## src/rtl/alu_ctrl_pkg.sv

```systemverilog
// rtl/alu_ctrl_pkg.sv - ALU operation codes shared with the ALU control decoder
package alu_ctrl_pkg;

  localparam logic [3:0] ALU_AND = 4'b0000;
  localparam logic [3:0] ALU_OR  = 4'b0001;
  localparam logic [3:0] ALU_ADD = 4'b0010;
  localparam logic [3:0] ALU_MUL = 4'b0100;
  localparam logic [3:0] ALU_DIV = 4'b0101;
  localparam logic [3:0] ALU_SUB = 4'b0110;
  localparam logic [3:0] ALU_SLT = 4'b0111;
  localparam logic [3:0] ALU_NOR = 4'b1100;

  // Which iterative operation the multi-cycle core is running
  typedef enum logic {
    MD_MUL = 1'b0,
    MD_DIV = 1'b1
  } md_mode_e;

endpackage

```

## src/rtl/seq_muldiv_core.sv

```systemverilog
// rtl/seq_muldiv_core.sv - iterative shift-add multiplier / restoring signed divider
module seq_muldiv_core
  import alu_ctrl_pkg::*;
#(
  parameter int WIDTH = 32
) (
  input  logic             clk,
  input  logic             rst_n,
  input  logic             go,
  input  md_mode_e         mode,
  input  logic [WIDTH-1:0] a,
  input  logic [WIDTH-1:0] b,
  output logic             fin,
  output logic [WIDTH-1:0] res
);

  localparam int CW = $clog2(WIDTH + 1);
  localparam logic [CW-1:0] LAST = CW'(WIDTH - 1);

  // acc: product (MUL) or partial remainder (DIV, one guard bit)
  // sh : shifted multiplicand (MUL) or dividend/quotient shift register (DIV)
  // opd: multiplier consumed LSB-first (MUL) or divisor magnitude (DIV)
  logic             active;
  md_mode_e         mode_q;
  logic             neg_q;
  logic [WIDTH:0]   acc, acc_n;
  logic [WIDTH-1:0] sh, sh_n;
  logic [WIDTH-1:0] opd, opd_n;
  logic [CW-1:0]    count;
  logic [WIDTH:0]   shifted, diff;
  logic [WIDTH-1:0] a_mag, b_mag;

  assign a_mag = a[WIDTH-1] ? -a : a;
  assign b_mag = b[WIDTH-1] ? -b : b;

  // One iteration step of whichever operation is in flight
  always_comb begin
    acc_n   = acc;
    sh_n    = sh;
    opd_n   = opd;
    shifted = '0;
    diff    = '0;
    if (mode_q == MD_MUL) begin
      if (opd[0]) acc_n = {1'b0, acc[WIDTH-1:0] + sh};
      sh_n  = sh << 1;
      opd_n = opd >> 1;
    end else begin
      shifted = {acc[WIDTH-1:0], sh[WIDTH-1]};
      diff    = shifted - {1'b0, opd};
      if (!diff[WIDTH]) begin
        acc_n = diff;
        sh_n  = {sh[WIDTH-2:0], 1'b1};
      end else begin
        acc_n = shifted;
        sh_n  = {sh[WIDTH-2:0], 1'b0};
      end
    end
  end

  // fin/res describe the step being taken this cycle, so the FSM can latch on the last one
  assign fin = active && (count == LAST);
  assign res = (mode_q == MD_MUL) ? acc_n[WIDTH-1:0] : (neg_q ? -sh_n : sh_n);

  // Operand load on go, then one bit per cycle until the last step
  always_ff @(posedge clk) begin
    if (!rst_n) begin
      active <= 1'b0;
      mode_q <= MD_MUL;
      neg_q  <= 1'b0;
      acc    <= '0;
      sh     <= '0;
      opd    <= '0;
      count  <= '0;
    end else if (go) begin
      active <= 1'b1;
      mode_q <= mode;
      count  <= '0;
      acc    <= '0;
      if (mode == MD_MUL) begin
        sh    <= a;
        opd   <= b;
        neg_q <= 1'b0;
      end else begin
        sh    <= a_mag;
        opd   <= b_mag;
        neg_q <= a[WIDTH-1] ^ b[WIDTH-1];
      end
    end else if (active) begin
      acc   <= acc_n;
      sh    <= sh_n;
      opd   <= opd_n;
      count <= count + 1'b1;
      if (fin) active <= 1'b0;
    end
  end

endmodule

```

## src/rtl/alu_exec_unit.sv

```systemverilog
// rtl/alu_exec_unit.sv - execute-stage ALU with start/busy/done handshake
module alu_exec_unit
  import alu_ctrl_pkg::*;
#(
  parameter int WIDTH = 32
) (
  input  logic             clk,
  input  logic             rst_n,
  input  logic             start,
  input  logic [3:0]       ALU_control,
  input  logic [WIDTH-1:0] a,
  input  logic [WIDTH-1:0] b,
  output logic [WIDTH-1:0] result,
  output logic             zero,
  output logic             busy,
  output logic             done,
  output logic             div_by_zero
);

  localparam logic [1:0] ST_IDLE = 2'd0;
  localparam logic [1:0] ST_MUL  = 2'd1;
  localparam logic [1:0] ST_DIV  = 2'd2;
  localparam logic [1:0] ST_DONE = 2'd3;

  logic [1:0]       state;
  logic [WIDTH-1:0] single;
  logic             is_mul, is_div, div0, go, core_fin;
  md_mode_e         core_mode;
  logic [WIDTH-1:0] core_res;

  assign is_mul    = (ALU_control == ALU_MUL);
  assign is_div    = (ALU_control == ALU_DIV);
  assign div0      = is_div && (b == '0);
  assign go        = (state == ST_IDLE) && start && (is_mul || (is_div && !div0));
  assign core_mode = is_div ? MD_DIV : MD_MUL;

  // Single-cycle results; DIV only reaches here when dividing by zero
  always_comb begin
    single = '0;
    case (ALU_control)
      ALU_AND: single = a & b;
      ALU_OR:  single = a | b;
      ALU_ADD: single = a + b;
      ALU_SUB: single = a - b;
      ALU_SLT: single = {{(WIDTH-1){1'b0}}, ($signed(a) < $signed(b))};
      ALU_NOR: single = ~(a | b);
      ALU_DIV: single = '1;
      default: single = '0;
    endcase
  end

  seq_muldiv_core #(.WIDTH(WIDTH)) u_core (
    .clk   (clk),
    .rst_n (rst_n),
    .go    (go),
    .mode  (core_mode),
    .a     (a),
    .b     (b),
    .fin   (core_fin),
    .res   (core_res)
  );

  // Control FSM: accept in IDLE, wait on the core for MUL/DIV, one DONE cycle
  always_ff @(posedge clk) begin
    if (!rst_n) begin
      state       <= ST_IDLE;
      result      <= '0;
      zero        <= 1'b1;
      busy        <= 1'b0;
      done        <= 1'b0;
      div_by_zero <= 1'b0;
    end else begin
      case (state)
        ST_IDLE: begin
          done <= 1'b0;
          busy <= 1'b0;
          if (start) begin
            busy        <= 1'b1;
            div_by_zero <= div0;
            if (go) begin
              state <= is_div ? ST_DIV : ST_MUL;
            end else begin
              result <= single;
              zero   <= (single == '0);
              done   <= 1'b1;
              state  <= ST_DONE;
            end
          end
        end
        ST_MUL, ST_DIV: begin
          if (core_fin) begin
            result <= core_res;
            zero   <= (core_res == '0);
            done   <= 1'b1;
            state  <= ST_DONE;
          end
        end
        default: begin
          done  <= 1'b0;
          busy  <= 1'b0;
          state <= ST_IDLE;
        end
      endcase
    end
  end

endmodule

```

## config.mk

```make
export PLATFORM = ihp-sg13g2
export DESIGN_NAME = alu_exec_unit
export DESIGN_NICKNAME = d
export VERILOG_FILES = /design/src/rtl/alu_ctrl_pkg.sv /design/src/rtl/seq_muldiv_core.sv /design/src/rtl/alu_exec_unit.sv
export SDC_FILE = /design/constraint.sdc
export NUM_CORES = 1
export LEC_CHECK = 0
export BUFFER_PORTS_ARGS = -buffer_cell sg13g2_buf_1
export CORE_AREA = 18 18 364 367
export DETAILED_ROUTE_END_ITERATION = 8
export DIE_AREA = 0 0 382 385
export GPL_TIMING_DRIVEN = 0
export SETUP_SLACK_MARGIN = 0.02
export SYNTH_ARGS = -nofsm -noshare
export SYNTH_HDL_FRONTEND = slang
export SYNTH_SLANG_ARGS = --single-unit
```

## constraint.sdc

```tcl
create_clock -name clk -period 7.7 [get_ports clk]
set_input_delay 0.385 -clock clk [delete_from_list [all_inputs] [get_ports clk]]
set_output_delay 0.385 -clock clk [all_outputs]
set_load 0.03 [all_outputs]
```

* Word-level counts from Yosys, hierarchy flattened *
Index checks and enable logic that the tools add are counted.

storage, ports and cells
  ROM bits = 0
  input bits = 71
  register bits = 143
  logic and storage cells = 102
  memory bits (writable) = 0
  bits in latches = 0
  memories = 0
  output and inout port bits = 36

cells by class
  bitwise logic cells = 5
  $lt $le $gt $ge = 1
  add/subtract/negate cells = 8
  shifts and indexed selects = 0
  div/mod/pow operators = 0
  multipliers = 0
  reductions and logical operators = 20
  muxes and demuxes = 41
  eq/ne operators = 14

operator list
  kind                                                                   number
  32-bit two-way mux                                                     17
  32-bit case mux with 7 select lines                                    1
  32-bit zero test                                                       3
  32-bit negation                                                        3
  32-bit adder                                                           2
  32-bit case mux with 2 select lines                                    1
  33-bit by 32-bit subtractor with 33-bit output                         1
  32-bit AND                                                             1
  32-bit < comparator                                                    1
  32-bit inverter                                                        1
  32-bit OR                                                              1
  32-bit subtractor                                                      1
  4-bit by 3-bit equality test with 1-bit output, second input constant  4
  1-bit two-way mux                                                      14
  2-bit two-way mux                                                      4
  2-bit inequality test, second input constant                           4
  6-bit by 1-bit adder with 6-bit output, second input constant          1
  6-bit by 5-bit equality test with 1-bit output, second input constant  1
  1-bit case mux with 2 select lines                                     3
  2-bit AND reduction                                                    3
  1-bit logical AND                                                      5
  4-bit by 1-bit equality test with 1-bit output, second input constant  1
  4-bit by 2-bit equality test with 1-bit output, second input constant  1
  4-bit equality test, second input constant                             1
  12 further kinds                                                       14

* Depth between registers and ports, before layout *
Gate-level depths: netlist (run 1).

  word-level depth = 9
  gate-level depth with buffers = 27
  mapped depth without buffers = 19

* Modules after synthesis *
A second synthesis (run 1) with hierarchy kept.

unflattened totals
  cells, all modules = 3221
  area total of the unflattened synthesis = 36469.7 µm²

by module, submodules not included
  module           seq. area each (µm²)  cells each  area each (µm²)  instances
  seq_muldiv_core  5143.8                1906        22566.5          1
  alu_exec_unit    1861.6                1315        13903.2          1

* Least setup slack after synthesis (run 1) *
Ideal clock, no wire load.

  kind = in2reg
  from = in b[1]
  to = reg zero
  path slack = 4.202 ns
  buffers on the path = 8
  data required time = 7.579 ns
  stages on the path = 27
  arrival time = 3.377 ns
  setup time = 0.121 ns
  path through = buf_4 or4_1 buf_4 nor4_2 nand2_2 nor4_2 nand2b_1 or4_1 buf_2 or3_1 buf_4 or4_1 buf_2 or3_1 buf_2 nor4_2 nand4_1 and3_1 buf_2 nor2b_1 buf_4 nand4_1 nor4_1 nand4_1 nor4_1 nand4_1 nand3_1

on the way
  longest elaborated chain between the ends = 8
  elaborated cells on any way between the ends = 19
  classes of those cells = 2 x add/sub; 1 x order compare; 1 x eq/ne; 4 x mux; 3 x bitwise; 8 x reduce/logical

RTL lines
  item                                                                       RTL line             source
  from (decl)                                                                alu_exec_unit.sv:12  input logic [WIDTH-1:0] b,
  parallel branches: the longest is 8 deep, another holds 32-bit subtractor  -
  to (signal assigned)                                                       alu_exec_unit.sv:84  zero <= (single == '0);
  to (signal assigned)                                                       alu_exec_unit.sv:93  zero <= (core_res == '0);
  to (decl)                                                                  alu_exec_unit.sv:14  output logic zero,

Several ways; the timed one is not identified. The select of a mux whose other input is x is not followed.
A chain may end at the register's enable or synchronous reset.

* Worst setup path in the final report (run 1) *
  from = in b[3]
  to = reg u_core.opd[0]

on the way
  longest elaborated chain between the ends = 8
  elaborated cells on any way between the ends = 10
  classes of those cells = 1 x eq/ne; 1 x mux; 8 x reduce/logical

RTL lines
  item                                                                                 RTL line               source
  32-bit zero test (*)                                                                 alu_exec_unit.sv:33    assign div0 = is_div && (b == '0);
  1-bit logical AND (*)                                                                alu_exec_unit.sv:33
  1-bit zero test (*)                                                                  alu_exec_unit.sv:34    assign go = (state == ST_IDLE) && start && (is_mul || (is_div && !div0));
  1-bit logical AND (*)                                                                alu_exec_unit.sv:34
  1-bit logical OR (*)                                                                 alu_exec_unit.sv:34
  1-bit logical AND (*)                                                                alu_exec_unit.sv:34
  2-bit inequality test (no source line) / 2-bit nonzero test (equally long branches)  -
  2-bit AND reduction (no source line)                                                 -
  to (signal assigned)                                                                 seq_muldiv_core.sv:85  opd <= b_mag;
  to (signal assigned)                                                                 seq_muldiv_core.sv:91  opd <= opd_n;
  to (decl)                                                                            seq_muldiv_core.sv:28  logic [WIDTH-1:0] opd, opd_n;

Mark *: on every way between the ends. The rest lies on a longest branch, timed or not.

==> results of run 1 <==
[final cells by class]
class                           instances  share of cell area, %
Inverter                              106                   1.51
Buffer                                371                   7.58
Clock buffer                           49                   5.81
Multi-Input combinational cell       2324                   59.2
Timing Repair Buffer                  245                   4.65
Clock inverter                         15                  0.213
Tie cell                              143                   2.71
Sequential cell                       143                   18.3
[routing by layer]
layer	track usage (%)	vias to the layer above	share of wire (%)
Metal4	1.74	39	13
Metal1	-	10727	-
Metal2	23.2	10419	44
Metal3	15.1	1339	43
Metal5	0	-	0.19
[worst paths after layout]
path	from	to	slack (ns)	cells after the start
worst min register to register	result[25]$_SDFFE_PN0P_	result[25]$_SDFFE_PN0P_	0.29	2
worst max register to register	u_core.acc[0]$_SDFFE_PP0P_	zero$_SDFFE_PN1P_	3.16	26
worst min-delay path	result[25]$_SDFFE_PN0P_	result[25]$_SDFFE_PN0P_	0.29	2
worst max-delay path	b[3]	u_core.opd[0]$_SDFFE_PN0P_	2.85	29
[flip-flops by register name, summed over array words and instances, names as in the netlist]
name and flops:
busy 1, div_by_zero 1, done 1, result 32, state 2, u_core.acc 32, u_core.active 1, u_core.count 6
u_core.mode_q 1, u_core.neg_q 1, u_core.opd 32, u_core.sh 32, zero 1
[through the flow]
step	power (W)	hold WS, ns	setup slack (ns)	cells
after global placement	0.00155	0.283	3.26	3132
after global routing	0.00298	0.306	2.72	3396
final	0.00290	0.290	2.85	3396
after detailed placement	0.00159	0.286	2.66	3332
after CTS	0.00288	0.292	2.98	3396
after floorplan	0.00141	0.305	4.20	3087
[synthesized netlist by cell type (all sizes together), types with 50 or more instances]
cell type,instances
a21o,53
a21oi,236
a221oi,57
a22oi,84
and2,50
buf,371
dfrbpq,143
inv,106
nand2,318
nand2b,86
nand3,69
nor2,415
nor2b,60
nor3,87
o21ai,324
xnor2,180
xor2,84
[worst reg2reg max path, stage delays in order, from the launching register on]
cell,delay [ns]
dfrbpq_1,0.22
buf_1,0.11
buf_1,0.22
nand2b_1,0.12
a21o_1,0.14
a21oi_1,0.10
o21ai_1,0.12
a21o_1,0.13
buf_1,0.10
a221oi_1,0.26
buf_1,0.20
a221oi_1,0.14
buf_1,0.15
o21ai_1,0.10
and3_1,0.15
buf_1,0.13
buf_1,0.20
or4_1,0.16
and4_1,0.16
nor3_1,0.09
nor4_1,0.39
nand4_1,0.21
nor4_1,0.24
nand4_1,0.16
nor4_1,0.15
nand4_1,0.18
nand3_1,0.08
[power groups by stage]
stage	Combinational, W	Clock [W]	Sequential, W
after floorplan	0.000344	0	0.00106
after global placement	0.000499	0	0.00105
after detailed placement	0.000540	0	0.00105
after CTS	0.000543	0.00129	0.00105
after global routing	0.000601	0.00133	0.00105
final	0.000556	0.00129	0.00105
[kinds of logic (layout without fill, tap and decap cells)]
kind of cell              count (synthesis)  count (layout)
xor gates and xnor gates                264             264
other                                     1             143
DFF                                     143             143
muxes                                    34              34
AOI/OAI and AO/OA                       754             754
and+or+nand+nor                        1272            1272
buffers and inverters                   477             786
[cells in the final DEF (no fill, tap or decap), drive strengths merged, types with 14 or more instances in the layout]
| cell | netlist | final |
|---|---|---|
| a22oi | 84 | 84 |
| tiehi | 1 | 143 |
| and2 | 50 | 50 |
| nand4 | 34 | 34 |
| nor3 | 87 | 87 |
| xor2 | 84 | 84 |
| o21ai | 324 | 324 |
| mux2 | 34 | 34 |
| and4 | 14 | 14 |
| or4 | 16 | 16 |
| a21oi | 236 | 236 |
| buf | 371 | 665 |
| nor4 | 32 | 32 |
| nand3 | 69 | 69 |
| nor2 | 415 | 415 |
| or2 | 41 | 41 |
| nand3b | 24 | 24 |
| and3 | 18 | 18 |
| nor2b | 60 | 60 |
| nand2 | 318 | 318 |
| xnor2 | 180 | 180 |
| inv | 106 | 121 |
| nand2b | 86 | 86 |
| dfrbpq | 143 | 143 |
| a221oi | 57 | 57 |
| a21o | 53 | 53 |
==> out/qor.yml, run 1 <==
run_status:
  run_status: "finished, violations left"
  violations: "max-fanout violations"
clock_network:
  clk_latency_ns: 0.31
  cts_buffers: 49
  holdBufCountCts: 0
  cts_setup_buffers: 0
  cts-htree-levels: 5
  clock_sinks: 143
  cts_buffer_depth: 3
  cts_tree: "built"
  clk_pin_slew_ns: 0.02
  ctsResizeCount: 0
  cts_root_buf: "buf_16"
worst_setup_path:
  critPathMaxFanout: 8
  worstSetupEndpointType: "flop"
  path_class: "input pin to flop"
  crit_path_start_kind: "input pin"
  path_buf_inv: 14
  critPathArrivalTime_ns: 5.01
  cp_slowest_stage_delay_ns: 0.33
  path_delay_family: "simple AND/OR/NAND/NOR gates"
  critPathSlowestCell: "buf_1"
  crit_required_ns: 7.87
routing:
  routedWlPerCell_um: 33.4
  wl_metal2_um: 49500
  wl_um: 113000
  ant_nets: 0
  vias: 22524
  drc_errors: 0
  wl_metal3_um: 48600
  first_pass_iters: 5
  viasPerCell: 6.63
  drt_iter0_markers: 2001
  wl_metal4_um: 15000
place:
  io_buffers: 45
  postPlaceCellArea_um2: 36000
  hpwlAfterDp_um: 94900
  place.gp.congestion: 0.547
synth:
  synth_top_area_cell: "dfrbpq_1"
  ys_warn_count: 1
  synthMuxAreaShare_pct: 1.86
  ys_top_cells_by_area: "dfrbpq_1 21%, nor2_1 9.1%, o21ai_1 8.9%"
  synth_simple_gate_area_share_pct: 32.3
  synth-xor-area-share_pct: 11.6
  synth_seq_cells: 143
  netlist.area_leader.share_pct: 21.1
  yosysSeqAreaShare_pct: 21.1
  syn_inst: 2945
  synth_compound_area_share_pct: 22.6
  synth_area_per_cell_um2: 11.3
  syn_area_um2: 33200
  synth_cell_types: 36
  synth-main-ff-cell: "dfrbpq_1"
  synth_comb_area_leader: "simple AND/OR/NAND/NOR gates"
pwr:
  power_density_nw_per_um2: 75.7
  p_comb_share_pct: 19.2
  p_clk_share_pct: 44.7
  p_leak_nw: 5230
  switching_share_pct: 25.7
  power_frac_seq_pct: 36.1
  intPower_w: 0.00215
  max-vdd-ir-drop_uv: 1800
  p_sw_w: 0.000744
cells_and_area:
  fillCellCount: 8310
  final_util_pct: 31.8
  final_layout_size_suffix_gt1_share_pct: 2.80
  area_delta_synth_final_pct: 15.4
  multi_input_area_um2: 22700
  antenna_cells: 0
  fin_area_um2: 38300
  area.sequential_um2: 7010
  nets: 3454
floorplan:
  die_height_um: 385
  fp-row-count: 92
  die-area_um2: 147000
  tap-cell-count: 0
  io_pins: 107
  start_util_pct: 27.6
  core_um2: 120000
  die_w_um: 382
flow_run:
  cap_violations: 0
global_route:
  grt_overflow: 0
  antenna_found_initial: 0
  grt_pass1_wl_um: 162000
  grt.total_usage_pct: 9.76
  grt_max_degree: 17
  grt_pass1_vias: 20881
timing:
  max_freq_mhz: 206
  fin_skew_ns: 0.0116
  drv_slew: 0
  hold_viol: 0
  finalSetupViolations: 0
  fin_crit_sh_pct: 63.0
  setup_tns_ns: 0
  slew_headroom_pct: 83.1
  fin_crit_ns: 4.85
  worst_slew_pin_slew_ns: 0.423
  drv_fanout: 1
  rsz0062_at_grt: "false"
min_path:
  hold_path_class: "flop to flop"
Note: power is estimated with default switching activity, not from simulation.
==> run 2: changes to the inputs <==
--- a/config.mk
+++ b/config.mk
@@ -5,10 +5,11 @@
 export SDC_FILE = /design/constraint.sdc
 export NUM_CORES = 1
 export LEC_CHECK = 0
+export ABC_AREA = 1
 export BUFFER_PORTS_ARGS = -buffer_cell sg13g2_buf_1
-export CORE_AREA = 18 18 364 367
+export CORE_AREA = 18 18 346 349
 export DETAILED_ROUTE_END_ITERATION = 8
-export DIE_AREA = 0 0 382 385
+export DIE_AREA = 0 0 364 367
 export GPL_TIMING_DRIVEN = 0
 export SETUP_SLACK_MARGIN = 0.02
 export SYNTH_ARGS = -nofsm -noshare
==> constraint.sdc (replaced) <==
create_clock -name clk -period 4.25 [get_ports clk]
set_input_delay 0.2125 -clock clk [delete_from_list [all_inputs] [get_ports clk]]
set_output_delay 0.2125 -clock clk [all_outputs]
set_load 0.03 [all_outputs]
==> out/qor.yml, run 2 <==
synth:
  synth_most_common_cell: "nand2_1"
  synth-main-ff-cell: "dfrbpq_1"
  yosysSeqAreaShare_pct: 23.5  # +2.3 points
  syn_area_um2: 29900  # -9.9%
  ys_top_cells_by_area: "dfrbpq_1 23%, nand2_1 11%, a21oi_1 9.5%"
  syn_inst: 2717  # -7.7%
  synth_seq_cells: 143  # unchanged
  synth_top_area_cell: "dfrbpq_1"
  netlist.area_leader.share_pct: 23.5  # +2.3 points
  ys_warn_count: 1  # unchanged
  synth_area_per_cell_um2: 11.0  # -2.4%
  yosys-top-cells-count: "469 x nand2_1, 345 x nor2_1, 313 x a21oi_1"
  synth_cell_types: 36  # unchanged
timing:
  finalSetupViolations: 3  # +3
  fin_crit_sh_pct: 103
  max_freq_mhz: 228
  worst_slew_pin_slew_ns: 0.373  # -0.0504 ns
  drv_fanout: 1  # unchanged
  rsz0062_at_grt: "true"
  fin_ws_ns: -0.145  # -3.00 ns
  fin_skew_ns: 0.0160  # +0.00442 ns
  hold_viol: 0  # unchanged
  fin_crit_ns: 4.40
  slew_headroom_pct: 85.1  # +2.0 points
  drv_slew: 0  # unchanged
global_route:
  use_metal4_pct: 0.561  # -1.2 points
  grtUsagemetal3_pct: 13.5  # -1.6 points
  antenna_found_initial: 0  # unchanged
  grt.total_usage_pct: 8.66  # -1.1 points
  grt_overflow: 0  # unchanged
  grt_pass1_wl_um: 131000  # -19%
  grt_pass1_vias: 17900  # -14%
  busiest_layer: "Metal2"
  gr-usage-metal2_pct: 21.4  # -1.8 points
  grt_max_degree: 17  # unchanged
cells_and_area:
  fin_area_um2: 34900  # -8.7%
  final_layout_size_suffix_gt1_share_pct: 11.0  # +8.2 points
  final_cell_mix: "447 x nand2_1, 340 x nor2_1, 312 x buf_1, 305 x inv_1, 303 x a21oi_1"
  final_util_pct: 32.5  # +0.62 points
  antenna_cells: 0  # unchanged
  nets: 3183  # -7.8%
  instances_no_fill: 3125  # -8.0%
  layout_commonest_cell: "nand2_1"
  area_delta_synth_final_pct: 17.0
run_status:
  violations: "max-fanout violations, negative setup slack"
  run_status: "finished, violations left"
routing:
  drt_iter0_markers: 1481  # -26%
  drc_errors: 0  # unchanged
  wl_um: 90500  # -20%
  ant_nets: 0  # unchanged
  routedWlPerCell_um: 29.0  # -13%
  vias: 19456  # -14%
  viasPerCell: 6.23  # -6.1%
  first_pass_iters: 5  # unchanged
pwr:
  power_w: 0.00549  # +90%
  p_leak_nw: 4680  # -11%
  max-vdd-ir-drop_uv: 3920  # +120%
  power_density_nw_per_um2: 157  # +110%
floorplan:
  core_um2: 108000  # -10%
  tap-cell-count: 0  # unchanged
  fp-row-count: 87  # -5.4%
  start_util_pct: 27.7  # +0.16 points
  io_pins: 107  # unchanged
  die_height_um: 367  # -4.7%
  die_w_um: 364  # -4.7%
  die-area_um2: 134000  # -9.2%
worst_setup_path:
  critPathArrivalTime_ns: 4.58  # -0.43 ns
  cp_slowest_stage_delay_ns: 0.18  # -0.15 ns
  crit_required_ns: 4.43  # -3.44 ns
  r2r_slack_ns: -0.15  # -3.31 ns
  critPathMaxFanout: 7  # -1
  reg2reg_depth: 48  # +85%
  worstSetupEndpointType: "flop"
  critPathSlowestCell: "dfrbpq_1"
  r2r_start: "u_core.opd[0]$_SDFFE_PN0P_"
  path_class: "flop to flop"
  crit_path_start_kind: "flop"
  reg2reg_to: "zero$_SDFFE_PN1P_"
  crit_top_cell: "nand2_2"
clock_network:
  cts-htree-levels: 5  # unchanged
  clk_latency_ns: 0.31  # about the same
  cts_root_buf: "buf_16"
  clock_sinks: 143  # unchanged
  cts_tree: "built"
  clk_pin_slew_ns: 0.02  # about the same
  cts_buffers: 49  # unchanged
  cts_buffer_depth: 3  # unchanged
  holdBufCountCts: 0  # unchanged
place:
  place.gp.congestion: 0.521  # -4.8%
  io_buffers: 50  # +11%
  hpwlAfterDp_um: 75700  # -20%
  placed_cells: 3017  # -9.5%
  postPlaceCellArea_um2: 32000  # -11%
min_path:
  hold_end: "u_core.sh[31]$_SDFFE_PN0P_"
  min-delay-start: "a[31]"
  hold_path_class: "input pin to flop"
  min_path_cells: 4  # +2
flow_run:
  cap_violations: 0  # unchanged
-- run 2: cell types whose count changed after synthesis, moves of 60 or more --
cell     change
nor3_1      -60
nand2_2     +65
buf_1      -203
xnor2_1     -88
nand2_1    +152
a21oi_1     +79
nor2_1      -70
inv_1      +186
o21ai_1     -84
a22oi_1     -61
nand3_1     +68
-- run 2: cells by family (layout without fill, tap and decap cells) --
family	after synthesis	in the layout	share of synthesized area, %
flops	143	143	23.5
other cells	1	143	0.0243
compound gates	667	667	22.0
xor+xnor	120	120	5.83
buf+inv	543	809	14.8
simple gates	1243	1243	33.9
-- run 2: where the power goes --
part | switching [W] | internal (W) | total, W
Clock | 0.000637 | 0.00168 | 0.00232
Sequential | 0.0000292 | 0.00191 | 0.00194
Combinational | 0.000790 | 0.000439 | 0.00123
-- run 2: cell type report --
class | count | area [µm²]
flip-flops and latches | 143 | 7010
tie cells | 143 | 1040
repair buffers | 202 | 1540
inverters | 314 | 1770
plain buffers | 229 | 2660
clock buffers | 49 | 2220
clock inverters | 15 | 81.6
fillers | 7415 | 72700
multi-input cells | 2030 | 18600
-- run 2: stage by stage --
step | hold slack (ns) | setup slack, ns | TNS, ns
6_report | 0.210 | -0.145 | -0.290
2_1_floorplan | 0.288 | 0.751 | 0
4_1_cts | 0.0951 | -0.0859 | -0.0859
3_3_place_gp | 0.293 | -0.189 | -0.189
3_5_place_dp | 0.294 | -0.414 | -23.63
5_1_grt | 0.162 | -0.401 | -2.09
-- run 2: routing by layer --
layer | share of wire, % | vias to the layer above | wire, µm
Metal3 | 43 | 807 | 38700
Metal5 | 0.24 | - | 214
Metal1 | - | 9540 | -
Metal2 | 49 | 9092 | 44600
Metal4 | 7.8 | 17 | 7030
-- run 2: repair_timing --
| action | 4_1_cts | 5_1_grt |
|---|---|---|
| endpoints found under the hold margin | 0 | 0 |
| endpoints found under the setup margin | 10 | 136 |
| pin swaps | 6 | 55 |
| setup buffers | 4 | 40 |
| gates resized for setup | 12 | 57 |
-- run 2: worst max-delay path: cells and delay by family, from the launching register on --
kind	cells	cell delay (ns)
compound gates	3	0.40
buf+inv	6	0.61
flops	1	0.18
simple gates	39	3.09
-- run 2: worst max-delay path by stage --
stage                          startpoint  cells after the start                    endpoint
2_1_floorplan  u_core.opd[0]$_SDFFE_PN0P_                     47           zero$_SDFFE_PN1P_
3_3_place_gp   u_core.sh[31]$_SDFFE_PN0P_                     48           zero$_SDFFE_PN1P_
3_5_place_dp                         b[2]                     41  u_core.opd[9]$_SDFFE_PN0P_
4_1_cts        u_core.acc[0]$_SDFFE_PP0P_                     49           zero$_SDFFE_PN1P_
5_1_grt        u_core.sh[31]$_SDFFE_PN0P_                     47           zero$_SDFFE_PN1P_
6_report       u_core.opd[0]$_SDFFE_PN0P_                     48           zero$_SDFFE_PN1P_
==> run 3: changes to the inputs <==
--- a/config.mk
+++ b/config.mk
@@ -7,11 +7,12 @@
 export LEC_CHECK = 0
 export ABC_AREA = 1
 export BUFFER_PORTS_ARGS = -buffer_cell sg13g2_buf_1
-export CORE_AREA = 18 18 346 349
+export CORE_AREA = 18 18 338 341
 export DETAILED_ROUTE_END_ITERATION = 8
-export DIE_AREA = 0 0 364 367
+export DIE_AREA = 0 0 356 359
 export GPL_TIMING_DRIVEN = 0
 export SETUP_SLACK_MARGIN = 0.02
 export SYNTH_ARGS = -nofsm -noshare
 export SYNTH_HDL_FRONTEND = slang
+export SYNTH_HIERARCHICAL = 1
 export SYNTH_SLANG_ARGS = --single-unit
==> out/qor.yml, run 3 <==
synth:
  synth_cell_types: 37  # +2.8%
  yosysSeqAreaShare_pct: 24.6  # +1.1 points
  syn_area_um2: 28500  # -4.7%
  synth_area_per_cell_um2: 10.8  # -1.6%
  synth_top_area_cell: "dfrbpq_1"
  ys_top_cells_by_area: "dfrbpq_1 25%, a21oi_1 11%, nand2_1 11%"
  synth_compound_area_share_pct: 25.8  # +3.8 points
  synthMuxAreaShare_pct: 0  # unchanged
  synth_simple_gate_area_share_pct: 35.6  # +1.7 points
  yosys-top-cells-count: "441 x nand2_1, 360 x a21oi_1, 306 x inv_1"
  synth_seq_cells: 143  # unchanged
  ys_warn_count: 4  # +3
  synth-main-ff-cell: "dfrbpq_1"
  synth_most_common_cell: "nand2_1"
  netlist.area_leader.share_pct: 24.6  # +1.1 points
  synth_comb_area_leader: "simple AND/OR/NAND/NOR gates"
  syn_inst: 2633  # -3.1%
  synth-xor-area-share_pct: 3.82  # -2.0 points
routing:
  viasPerCell: 6.35  # +2.0%
  routedWlPerCell_um: 29.5  # +1.9%
  wl_metal3_um: 40400  # +4.5%
  ant_nets: 0  # unchanged
  wl_metal2_um: 40800  # -8.5%
  wl_metal4_um: 10400  # +48%
  wl_um: 91800  # +1.5%
  drt_iter0_markers: 1666  # +12%
  vias: 19754  # +1.5%
  first_pass_iters: 7  # +2
  drc_errors: 0  # unchanged
worst_setup_path:
  cp_slowest_stage_delay_ns: 0.22  # +0.04 ns
  path_class: "flop to flop"
  crit_required_ns: 4.43  # about the same
  worstSetupStartpoint: "u_core/opd[0]$_SDFFE_PN0P_"
  critPathSlowestCell: "nand4_1"
  crit_top_cell: "nand2_2"
  path_delay_family: "simple AND/OR/NAND/NOR gates"
  critPathArrivalTime_ns: 4.73  # +0.15 ns
  crit_path_start_kind: "flop"
  worstSetupEndpointType: "flop"
  critPathMaxFanout: 6  # -1
  r2r_start: "u_core/opd[0]$_SDFFE_PN0P_"
  path_buf_inv: 6  # unchanged
timing:
  worst_slew_pin_slew_ns: 0.493  # +0.121 ns
  slew_headroom_pct: 80.3  # -4.8 points
  rsz0062_at_grt: "true"
  fin_skew_ns: 0.0165  # +0.000497 ns
  hold_viol: 0  # unchanged
  fin_crit_sh_pct: 107  # +3.7 points
  drv_slew: 0  # unchanged
  finalSetupViolations: 4  # +1
  max_freq_mhz: 220  # -3.5%
  fin_crit_ns: 4.55  # +0.158 ns
  drv_fanout: 1  # unchanged
  fin_ws_ns: -0.303  # -0.158 ns
floorplan:
  die_height_um: 359  # -2.2%
  io_pins: 107  # unchanged
  tap-cell-count: 0  # unchanged
  core_um2: 103000  # -4.6%
  start_util_pct: 27.7  # about the same
  fp-row-count: 85  # -2.3%
  die-area_um2: 128000  # -4.3%
  die_w_um: 356  # -2.2%
cells_and_area:
  final_layout_size_suffix_gt1_share_pct: 7.94  # -3.1 points
  final_cell_mix: "434 x nand2_1, 395 x buf_1, 340 x a21oi_1, 316 x inv_1, 278 x o21ai_1"
  layout_commonest_cell: "nand2_1"
  instances_no_fill: 3110  # -0.48%
  antenna_cells: 0  # unchanged
  nets: 3168  # -0.47%
  final_util_pct: 33.2  # +0.75 points
  fin_area_um2: 34100  # -2.4%
  fillCellCount: 7087  # -4.4%
  area_delta_synth_final_pct: 19.8
place:
  placed_cells: 2990  # -0.89%
  hpwlAfterDp_um: 76600  # +1.2%
  postPlaceCellArea_um2: 31100  # -3.0%
  post-place-ws_ns: -0.776  # -0.362 ns
  place.gp.congestion: 0.532  # +2.2%
  io_buffers: 106  # +110%
flow_run:
  cap_violations: 0  # unchanged
clock_network:
  cts_buffers: 49  # unchanged
  cts_tree: "built"
  cts_buffer_depth: 3  # unchanged
  holdBufCountCts: 0  # unchanged
  clk_pin_slew_ns: 0.02  # about the same
  cts-htree-levels: 5  # unchanged
  cts_root_buf: "buf_16"
  clock_sinks: 143  # unchanged
  clk_latency_ns: 0.30  # about the same
min_path:
  hold_path_class: "input pin to flop"
  min-delay-start: "start"
global_route:
  antenna_found_initial: 0  # unchanged
  grt_pass1_vias: 18232  # +1.9%
  grt.total_usage_pct: 9.19  # +0.52 points
  grt_overflow: 0  # unchanged
  grt_pass1_wl_um: 132000  # +1.4%
  grt_max_degree: 17  # unchanged
pwr:
  p_leak_nw: 4400  # -6.1%
  max-vdd-ir-drop_uv: 5170  # +32%
  power_density_nw_per_um2: 159  # +1.0%
run_status:
  violations: "max-fanout violations, negative setup slack"
  run_status: "finished, violations left"
==> run 3: worst register-to-register path: cells and delay by family, from the launching register on <==
family	cells	stage delay, ns
AO/OA/AOI/OAI	2	0.26
buffers and inverters	6	0.50
flip-flops	1	0.18
AND/OR/NAND/NOR	41	3.52
==> run 3: through the flow <==
step | setup TNS [ns] | power [W] | hold WS, ns
2_1_floorplan | 0 | 0.00262 | 0.285
3_3_place_gp | -0.791 | 0.00293 | 0.294
3_5_place_dp | -5.13 | 0.00299 | 0.296
4_1_cts | -0.550 | 0.00534 | 0.129
5_1_grt | -4.61 | 0.00561 | 0.133
6_report | -0.407 | 0.00542 | 0.169
==> run 3: worst paths after layout <==
check                             to  slack, ns  cells after the start
max                zero$_SDFFE_PN1P_      -0.30                     49
min                busy$_SDFFE_PN0N_       0.17                      3
max reg2reg        zero$_SDFFE_PN1P_      -0.30                     49
min reg2reg  result[21]$_SDFFE_PN0P_       0.30                      2
==> run 3: power breakdown <==
group          internal (W)  switching, W  total, W
registers           0.00190     0.0000260   0.00193
logic              0.000383      0.000770   0.00115
clock network       0.00168      0.000654   0.00234
total               0.00396       0.00145   0.00542
==> run 3: cells by family after synthesis <==
group | Yosys count
flops | 143
xor+xnor | 75
buf+inv | 454
other cells | 2
compound gates | 759
simple gates | 1200
==> run 3: repair_timing <==
item,in CTS,in global routing
endpoints found under the setup margin,22,27
pin swaps,8,41
cloned,0,0
resized for setup,8,53
endpoints found under the hold margin,0,0
setup buffers,21,48
==> run 3: cell type report <==
cell class	count	area (µm²)	share of cell area (%)
Buffer	145	1190	3.48
Timing Repair Buffer	272	2070	6.07
Sequential cell	143	7010	20.5
Multi-Input combinational cell	2034	18800	55.1
Tie cell	143	1040	3.04
Inverter	309	1710	5.00
Clock inverter	15	81.6	0.239
Clock buffer	49	2220	6.51
==> run 3: per-layer routing <==
| metal | share of wire (%) | vias to the layer above | track usage [%] |
|---|---|---|---|
| Metal1 | - | 9693 | - |
| Metal3 | 44 | 1100 | 14.6 |
| Metal4 | 11 | 31 | 0.932 |
| Metal5 | 0.26 | - | 0.0266 |
| Metal2 | 44 | 8930 | 22.0 |
